[src/rtl/riscv32_5stage_pkg.sv]
// Shared selection encodings, constants and IF-stage state encodings for the
// 5-stage RV32 core.
package riscv32_5stage_pkg;

  // pcSel encodings produced by the PC-select update logic
  localparam logic [1:0] PC_SEL_NEXT           = 2'd0;
  localparam logic [1:0] PC_SEL_JUMP_OR_BRANCH = 2'd1;
  localparam logic [1:0] PC_SEL_JALR           = 2'd2;

  // addi x0, x0, 0
  localparam logic [31:0] NOP_INSTR     = 32'h0000_0013;
  localparam logic [31:0] PC_STEP       = 32'd4;
  localparam logic [31:0] PC_ALIGN_MASK = 32'hFFFF_FFFC;

  // IF fetch FSM: REQ issues, WAIT awaits a live response, KILL drops one
  typedef enum logic [1:0] {
    IF_REQ  = 2'd0,
    IF_WAIT = 2'd1,
    IF_KILL = 2'd2
  } ifState_t;

  // True when pcSel steers fetch away from the sequential path
  function automatic logic isRedirect(input logic [1:0] sel);
    return (sel == PC_SEL_JUMP_OR_BRANCH) || (sel == PC_SEL_JALR);
  endfunction

endpackage

[src/rtl/riscv32_5stage_next_pc_mux.sv]
// Next-PC selection: sequential pc+4 or a word-aligned redirect target.
module riscv32_5stage_next_pc_mux
  import riscv32_5stage_pkg::*;
(
  input  logic [31:0] pc,
  input  logic [1:0]  pcSel,
  input  logic [31:0] jumpOrBranchTarget,
  input  logic [31:0] jalrTarget,
  output logic [31:0] nextPc,
  output logic        redirect
);

  // Select the next fetch address; redirect targets lose their low two bits
  always_comb begin
    nextPc   = pc + PC_STEP;
    redirect = 1'b0;
    case (pcSel)
      PC_SEL_JUMP_OR_BRANCH: begin
        nextPc   = jumpOrBranchTarget & PC_ALIGN_MASK;
        redirect = 1'b1;
      end
      PC_SEL_JALR: begin
        nextPc   = jalrTarget & PC_ALIGN_MASK;
        redirect = 1'b1;
      end
      default: begin
        // next and the reserved encoding both fall through sequentially
        nextPc   = pc + PC_STEP;
        redirect = 1'b0;
      end
    endcase
  end

endmodule

[src/rtl/riscv32_5stage_fetch_stage.sv]
// IF stage: owns the PC, issues one outstanding imem request at a time,
// fills IF/ID, parks a response in a one-entry hold buffer during stalls and
// squashes in-flight fetches on redirect.
module riscv32_5stage_fetch_stage
  import riscv32_5stage_pkg::*;
#(
  parameter logic [31:0] RESET_PC = 32'h0000_0000
) (
  input  logic        clk,
  input  logic        rst,
  input  logic [1:0]  pcSel,
  input  logic [31:0] jumpOrBranchTarget,
  input  logic [31:0] jalrTarget,
  input  logic        stall,
  output logic        imemReqValid,
  output logic [31:0] imemReqAddr,
  input  logic        imemReqReady,
  input  logic        imemRespValid,
  input  logic [31:0] imemRespData,
  output logic        ifIdValid,
  output logic [31:0] ifIdPc,
  output logic [31:0] ifIdPcPlus4,
  output logic [31:0] ifIdInstr
);

  ifState_t    state;
  logic [31:0] pcReg;
  logic [31:0] reqPc;
  logic [31:0] nextPc;
  logic        redirect;
  logic        respLive;
  logic        reqValid;
  logic        holdValid;
  logic [31:0] holdPc;
  logic [31:0] holdInstr;

  riscv32_5stage_next_pc_mux u_nextPcMux (
    .pc                 (pcReg),
    .pcSel              (pcSel),
    .jumpOrBranchTarget (jumpOrBranchTarget),
    .jalrTarget         (jalrTarget),
    .nextPc             (nextPc),
    .redirect           (redirect)
  );

  // Request is offered only in REQ, never during a redirect or with a parked word
  always_comb begin
    reqValid = 1'b0;
    if (!rst && (state == IF_REQ) && !redirect && !holdValid) begin
      reqValid = 1'b1;
    end else begin
      reqValid = 1'b0;
    end
  end

  assign imemReqValid = reqValid;
  assign imemReqAddr  = pcReg;
  // Only a response to a request still wanted (WAIT, not KILL) carries data
  assign respLive     = imemRespValid && (state == IF_WAIT);

  // Fetch FSM and PC register; a redirect always overrides the sequential path
  always_ff @(posedge clk or posedge rst) begin
    if (rst) begin
      state <= IF_REQ;
      pcReg <= RESET_PC;
      reqPc <= 32'h0000_0000;
    end else if (redirect) begin
      pcReg <= nextPc;
      // An outstanding request with no response yet must be drained in KILL
      if (((state == IF_WAIT) || (state == IF_KILL)) && !imemRespValid) begin
        state <= IF_KILL;
      end else begin
        state <= IF_REQ;
      end
    end else begin
      case (state)
        IF_REQ: begin
          if (reqValid && imemReqReady) begin
            reqPc <= pcReg;
            pcReg <= nextPc;
            state <= IF_WAIT;
          end
        end
        IF_WAIT: begin
          if (imemRespValid) begin
            state <= IF_REQ;
          end
        end
        IF_KILL: begin
          if (imemRespValid) begin
            state <= IF_REQ;
          end
        end
        default: begin
          state <= IF_REQ;
        end
      endcase
    end
  end

  // IF/ID register and hold buffer: redirect > stall > buffered > response > bubble
  always_ff @(posedge clk or posedge rst) begin
    if (rst) begin
      ifIdValid   <= 1'b0;
      ifIdPc      <= 32'h0000_0000;
      ifIdPcPlus4 <= 32'h0000_0000;
      ifIdInstr   <= NOP_INSTR;
      holdValid   <= 1'b0;
      holdPc      <= 32'h0000_0000;
      holdInstr   <= NOP_INSTR;
    end else if (redirect) begin
      ifIdValid <= 1'b0;
      holdValid <= 1'b0;
    end else if (stall) begin
      if (respLive && ifIdValid) begin
        // IF/ID is occupied and frozen: park the word
        holdValid <= 1'b1;
        holdPc    <= reqPc;
        holdInstr <= imemRespData;
      end else if (respLive) begin
        // An empty IF/ID slot may accept the word even while stalled
        ifIdValid   <= 1'b1;
        ifIdPc      <= reqPc;
        ifIdPcPlus4 <= reqPc + PC_STEP;
        ifIdInstr   <= imemRespData;
      end
    end else if (holdValid) begin
      ifIdValid   <= 1'b1;
      ifIdPc      <= holdPc;
      ifIdPcPlus4 <= holdPc + PC_STEP;
      ifIdInstr   <= holdInstr;
      holdValid   <= 1'b0;
    end else if (respLive) begin
      ifIdValid   <= 1'b1;
      ifIdPc      <= reqPc;
      ifIdPcPlus4 <= reqPc + PC_STEP;
      ifIdInstr   <= imemRespData;
    end else begin
      ifIdValid <= 1'b0;
    end
  end

endmodule

[config.mk]
export PLATFORM = asap7
export DESIGN_NAME = riscv32_5stage_fetch_stage
export DESIGN_NICKNAME = d
export VERILOG_FILES = /design/src/rtl/riscv32_5stage_pkg.sv /design/src/rtl/riscv32_5stage_next_pc_mux.sv /design/src/rtl/riscv32_5stage_fetch_stage.sv
export SDC_FILE = /design/constraint.sdc
export NUM_CORES = 1
export LEC_CHECK = 0
export BUFFER_PORTS_ARGS = -buffer_cell BUFx3_ASAP7_75t_R
export CAP_MARGIN = 20
export CORE_ASPECT_RATIO = 1.4
export CORE_MARGIN = 1.2
export CORE_UTILIZATION = 38
export CORNER = TC
export DETAILED_ROUTE_END_ITERATION = 16
export MAX_ROUTING_LAYER = M5
export SLEW_MARGIN = 20
export SYNTH_ARGS = -nofsm -noshare
export SYNTH_HDL_FRONTEND = slang
export SYNTH_SLANG_ARGS = --single-unit
[constraint.sdc]
# times in ps, capacitances in fF
create_clock -name clk -period 1320 [get_ports clk]
set_clock_uncertainty 20 [all_clocks]
set_input_delay 0 -clock clk [delete_from_list [all_inputs] [get_ports clk]]
set_output_delay 0 -clock clk [all_outputs]
set_load 1 [all_outputs]
==> results.md, run 1 <==
- Largest net degree at the start of global routing: 139
- Tmin final: 503 ps
- Antenna fix cells: 0
- Setup Viol. Count Final: 0
- Clock Tree Buf Depth: 3
- Mapped Cells: 1251
- Drt total wl: 4880 um
- Post-synthesis xor/xnor area fraction: 2.83%
- Cts bufs inserted: 14
- Drt via density: 6.74
- Num rows: 95
- Final WS setup: 817 ps
- Min-Delay Path Class: in -> reg
- Design Area, Final: 247 um^2
- 1st-pass router iterations: 4
- CTS HTree Levels: 1
- Post-DR wirelength/cell: 2.17 um
- DPL Wire Length: 3170 um
- CTS tree: built
- Final hold vios: 0
- Residual DRC: 0
- GRT Util Overall: 12.6%
- Remaining global-route overflow: 0
- First-pass GRT wire length: 7440 um
- Vias: 15200
- Power per cell area: 2900 nW/um^2
- Die area: 589 um^2
- Slew headroom: 30.9%
- VDD IR-drop max: 944 uV
- Post-synth top area share: 45.8%
- IO Pins: 233
- Largest family of logic cells by synthesized area: compound AO/OA/AOI/OAI gates
- Worst-path clk slew: 17 ps
- Seq cells post-synth: 219
- Layout Nets: 2152
- Placer congestion estimate: 0.590
- Arrival @ worst endpoint: 546 ps
- Simple-gate share of the synthesized area: 13.4%
- CP Capture Type: flop
- Filler cells: 2405
- Synth area leaders: DFFASRHQNx1 46%, AO22x1 7.5%, OA21x2 6.2%, INVx1 4.5%, BUFx2 4.1%
- Worst skew pair latency: 83 ps
- Count of pins over their slew limit: 0
- Most frequent cells in the layout: 436 x BUFx2, 236 x BUFx3, 219 x DFFASRHQNx1, 219 x TIEHIx1, 187 x INVx1
- Max_cap viols: 0
- Leakage: 194 nW
- Dpl ws: 825 ps
- Yosys cell types: 40
- CTS root buf: BUFx8
- Commonest non-fill, non-tap cell in the layout: BUFx2
- Synth Cell Area: 181 um^2
- Chip Width: 20.9 um
- Initial drt markers: 294
- Routed Antenna Nets: 0
- Max Fclk: 1990 MHz
- Clk sinks: 219
- Final cell count without fillers: 2247
- Die Height: 28.2 um
- Setup TNS: 0 ps
- RSZ-0062 raised after global routing: false
- Hold_ws: 2.04 ps
- Synth-to-layout area growth: 36.3%
- Starting Density: 38.4%
- Fin crit share: 38.1%
- Critical Path RT: 1363 ps
- Post-synthesis compound-gate area fraction: 28.9%
- Syn Area/Cell: 0.145 um^2
- Post-CTS sizing: 0
- CP max FO: 49
- Worst slew pin tran: 221 ps
- Yosys warns: 1
- Dpl cells: 1788
- Core Region: 472 um^2
- Share of cells above drive strength 1: 47.3%
- Vias in the first global route: 14000
- Sequential share of the synthesized area: 45.8%
- Placed Area: 209 um^2
- Synth area leader: DFFASRHQNx1
- Crit Path Class: reg -> reg
- Post-synthesis adder-cell area fraction: 0%
- # port buffers: 226
- Status: complete, no violations
- CP startpoint kind: flop
sequential cells by signal, indices dropped and copies added (netlist names):
signal / cells
holdInstr: 32
ifIdPcPlus4: 31
ifIdInstr: 32
imemReqAddr: 30
holdValid: 1
state: 2
ifIdValid: 1
ifIdPc: 30
reqPc: 30
holdPc: 30
logic make-up (layout without fill, tap and decap cells):
| group | Yosys count | after routing |
|---|---|---|
| compound gates | 434 | 434 |
| xor+xnor | 32 | 32 |
| buf+inv | 297 | 884 |
| flops | 219 | 219 |
| other cells | 2 | 221 |
| simple gates | 267 | 267 |
cell usage after synthesis:
library cell,number
AND4x1,1
OA31x2,1
OR4x1,27
OA222x2,6
OAI21x1,31
AOI22x1,23
AO32x1,6
BUFx6f,1
INVx1,188
AOI221x1,1
OA22x2,7
DFFASRHQNx1,219
AO22x2,1
AND3x1,11
AO21x1,36
NAND3x1,2
AO33x2,2
OAI22x1,32
NOR2x1,10
AO22x1,103
BUFx4f,1
TIEHIx1,1
AND5x1,1
OR2x2,54
NOR3x1,2
OR3x1,45
OA211x2,16
BUFx3,5
AOI21x1,44
XOR2x2,22
NAND2x1,60
XNOR2x2,10
AO222x2,1
BUFx2,102
OR5x1,10
OA21x2,111
TIELOx1,1
AOI211x1,2
AND2x2,44
AO221x1,11
layout make-up:
type	instances	area, um^2	area share [%]
Clock inverter	1	0.146	0.0590
Multi-Input combinational cell	733	81.9	33.1
Timing Repair Buffer	672	53.4	21.6
Clock buffer	23	5.32	2.15
Tie cell	221	9.67	3.91
Tap cell	190	5.54	2.24
Sequential cell	219	83.0	33.6
Inverter	188	8.27	3.34
worst paths after layout:
path / startpoint / endpoint / slack [ps] / depth (start not counted)
setup / recovery: state[0] / ifIdPcPlus4[10] / 817 / 7
hold / removal: jalrTarget[19] / imemReqAddr[19] / 2 / 8
setup reg to reg: state[0] / ifIdPcPlus4[10] / 817 / 7
hold reg to reg: ifIdPc[2] / ifIdPc[2] / 37 / 1
max in group asynchronous: rst / ifIdInstr[1] / 1128 / 8
min in group asynchronous: rst / imemReqAddr[12] / 6 / 8
worst max-delay path, stage by stage, from the launching register on:
cell	delay [ps]
DFFASRHQNx1	72
INVx1	27
AND3x1	59
AO21x1	67
OR2x2	81
BUFx3	78
AO221x1	43
OA21x2	23
where the power goes:
| part | internal (mW) | total [mW] | leakage (nW) | switching [mW] |
|---|---|---|---|---|
| Sequential | 0.244 | 0.289 | 37.8 | 0.0450 |
| Combinational | 0.156 | 0.272 | 148 | 0.115 |
| Clock | 0.0834 | 0.155 | 8.25 | 0.0713 |
| Total | 0.484 | 0.716 | 194 | 0.232 |
layer usage:
metal  global-route usage [%]  share of wire, %  vias up  wire length (um)
M1                          -                 -     5666                 -
M2                       21.7                37     8568              1790
M3                       21.4                52      835              2560
M4                       2.10               9.0       87               437
M5                       1.39               1.8        0                87
M6                          -                 0        0                 0
M7                          -                 0        -                 0
metrics by stage:
step / utilization, % / power, mW
finish: 52.3 / 0.716
global route: 52.3 / 0.743
CTS: 51.1 / 0.715
detailed placement: 44.3 / 0.535
global placement: 44.3 / 0.534
floorplan: - / 0.447
repair_timing:
| item | 4_1_cts | 5_1_grt |
|---|---|---|
| setup endpoints to repair | 0 | 0 |
| hold buffers | 365 | 66 |
| hold endpoints to repair | 200 | 48 |
| setup buffers | 0 | 0 |
No activity file was read; power rests on OpenSTA's default activity.
==> inputs of run 2 (changes only) <==
==> constraint.sdc (replaced) <==
# times in ps, capacitances in fF
create_clock -name clk -period 475 [get_ports clk]
set_clock_uncertainty 20 [all_clocks]
set_input_delay 0 -clock clk [delete_from_list [all_inputs] [get_ports clk]]
set_output_delay 0 -clock clk [all_outputs]
set_load 1 [all_outputs]
==> run 2 against run 1 <==
Wire length down 1.3%; worst setup slack worse by 790 ps; global-route usage fell by 0.19 points; sequential power increased to 2.7 times the previous value; non-clock buffer count rose by 32; utilization is 0.69 points higher; cell area is 1.3% higher; register-to-register slack got worse by 790 ps; via count grew 0.17%; count of clock-buffer cells in the layout shrank 3; worst hold slack lost 0.45 ps; critical path type unchanged; critical endpoint is now imemReqAddr[29]; highest routed layer unchanged.
==> results.md, run 2 (same netlist as run 1, synthesis figures left out) <==
- Placer congestion estimate: 0.593 (was 0.590)
- Leakage: 199 nW (was 194 nW)
- Fin util: 53.0% (was 52.3%)
- Final hold vios: 0 (unchanged)
- Remaining global-route overflow: 0 (unchanged)
- Num rows: 95 (unchanged)
- Setup TNS: 0 ps (unchanged)
- Arrival @ worst endpoint: 484 ps (was 546 ps)
- P_sw: 655 uW (was 232 uW)
- Slew headroom: 41.3% (was 30.9%)
- Final cell count without fillers: 2279 (was 2247)
- Count of pins over their slew limit: 0 (unchanged)
- Core Region: 472 um^2 (unchanged)
- Critical Path RT: 516 ps (was 1363 ps)
- Die Height: 28.2 um (unchanged)
- Final WS setup: 31.9 ps (was 817 ps)
- Chip Width: 20.9 um (unchanged)
- Residual DRC: 0 (unchanged)
- Commonest non-fill, non-tap cell in the layout: BUFx2 (unchanged)
- Combinational power share: 38.9% (was 38.0%)
- Drt total wl: 4820 um (was 4880 um)
- Drt via density: 6.66 (was 6.74)
- Status: complete, no violations (unchanged)
- Largest net degree at the start of global routing: 151 (was 139)
- CP max FO: 12 (was 49)
- Min-Delay Path Class: in -> reg (unchanged)
- IO Pins: 233 (unchanged)
- Layout Nets: 2184 (was 2152)
- Placed Area: 211 um^2 (was 209 um^2)
- Vias: 15200 (about the same)
- Max Fclk: 2260 MHz (was 1990 MHz)
- Max_cap viols: 0 (unchanged)
- Crit Path Class: reg -> reg (unchanged)
- Power Internal: 1.36 mW (was 484 uW)
- Synth-to-layout area growth: 38.1% (was 36.3%)
- Fin crit share: 93.3% (was 38.1%)
- Starting Density: 38.4% (unchanged)
- Sw frac: 32.4% (about the same)
- Tmin final: 443 ps (was 503 ps)
- Biggest regs: holdInstr x32, ifIdInstr x32, ifIdPcPlus4 x31 (unchanged)
- GRT Util Overall: 12.4% (was 12.6%)
- Worst-path clk slew: 18 ps (was 17 ps)
- # port buffers: 226 (unchanged)
- DPL Wire Length: 3200 um (was 3170 um)
- Design Area, Final: 250 um^2 (was 247 um^2)
- Clock Tree Buf Depth: 3 (unchanged)
- 1st-pass router iterations: 4 (unchanged)
- CTS root buf: BUFx8 (unchanged)
- CTS HTree Levels: 1 (unchanged)
- Post-DR wirelength/cell: 2.11 um (was 2.17 um)
- Power per cell area: 8060 nW/um^2 (was 2900 nW/um^2)
- Vias in the first global route: 13900 (was 14000)
- Cts bufs inserted: 14 (unchanged)
- Clk sinks: 219 (unchanged)
- VDD IR-drop max: 2690 uV (was 944 uV)
- Worst slew pin tran: 188 ps (was 221 ps)
- Worst skew pair latency: 83 ps (about the same)
- Antenna fix cells: 0 (unchanged)
- Initial drt markers: 386 (was 294)
- Setup Viol. Count Final: 0 (unchanged)
- Dpl ws: 44.6 ps (was 825 ps)
- Most frequent cells in the layout: 443 x BUFx2, 255 x BUFx3, 219 x DFFASRHQNx1, 219 x TIEHIx1, 187 x INVx1 (was 436 x BUFx2, 236 x BUFx3, 219 x DFFASRHQNx1, 219 x TIEHIx1, 187 x INVx1)
- CTS tree: built (unchanged)
- Clk pwr share: 21.9% (was 21.6%)
- Die area: 589 um^2 (unchanged)
- Part of the power in registers: 39.2% (was 40.4%)
- Dpl cells: 1810 (was 1788)
- CP Capture Type: flop (unchanged)
- Routed Antenna Nets: 0 (unchanged)
- CP startpoint kind: flop (unchanged)
- Share of cells above drive strength 1: 48.1% (was 47.3%)
- First-pass GRT wire length: 7360 um (was 7440 um)
- RSZ-0062 raised after global routing: false (unchanged)
==> run 2: cell count changes in the layout (fill, tap and decap cells not counted) <==
cell	before	now
INVx6	0	1
INVx5	0	1
BUFx8	4	5
CKINVDCx10	0	1
BUFx10	2	4
BUFx2	436	443
BUFx3	236	255
INVx8	1	0
INVx4	1	0
INVx3	0	2
==> run 2: stage by stage <==
step,hold slack [ps],power [mW]
after floorplan,-11.4,1.24
after global placement,3.81,1.49
after detailed placement,5.83,1.50
after CTS,-51.1,2.01
after global routing,0.341,2.09
final,1.59,2.02
==> run 2: routing by layer <==
layer | routed length [um] | part of all wire (%) | vias to the layer above | track usage (%)
M6 | 0 | 0 | 0 | -
M5 | 95 | 2.0 | 0 | 1.49
M2 | 1750 | 36 | 8482 | 21.4
M4 | 458 | 9.5 | 94 | 2.18
M1 | - | - | 5730 | -
M7 | 0 | 0 | - | -
M3 | 2520 | 52 | 876 | 20.9
==> run 2: cell type report <==
type	instances	area, um^2
clock buffer	20	5.23
fill	2333	222
inverter	188	8.30
tap	190	5.54
timing repair buffer	704	56.2
sequential	219	83.0
clock inverter	4	0.598
tie	221	9.67
multi-input combinational	733	81.9
==> run 2: final timing paths <==
| path | endpoint | startpoint | slack [ps] | cells after the start |
|---|---|---|---|---|
| min | imemReqAddr[22] | pcSel[0] | 2 | 6 |
| min reg2reg | ifIdPcPlus4[3] | ifIdPcPlus4[3] | 38 | 1 |
| min in group asynchronous | imemReqAddr[26] | rst | 5 | 8 |
| max reg2reg | imemReqAddr[29] | imemReqAddr[3] | 32 | 8 |
| max | imemReqAddr[29] | imemReqAddr[3] | 32 | 8 |
| max in group asynchronous | ifIdPcPlus4[1] | rst | 247 | 10 |
==> run 2: power groups by stage <==
| stage | Combinational (mW) | Clock, mW | Sequential [mW] |
|---|---|---|---|
| after CTS | 0.774 | 0.448 | 0.792 |
| after detailed placement | 0.696 | 0 | 0.804 |
| after global placement | 0.693 | 0 | 0.802 |
| after global routing | 0.828 | 0.463 | 0.801 |
| final | 0.785 | 0.443 | 0.791 |
| after floorplan | 0.475 | 0 | 0.764 |
==> run 2: worst max-delay path, stage by stage, from the launching register on <==
cell and delay, ps:
DFFASRHQNx1 74, OR3x1 52, OR5x1 86, OR3x1 71, OA21x2 40, OAI22x1 14
BUFx2 21, OA21x2 20, BUFx2 17
==> run 2: repair_timing <==
action                    in CTS  in global routing
hold buffers                 369                 74
setup buffers                  0                  0
hold endpoints to repair     199                 38
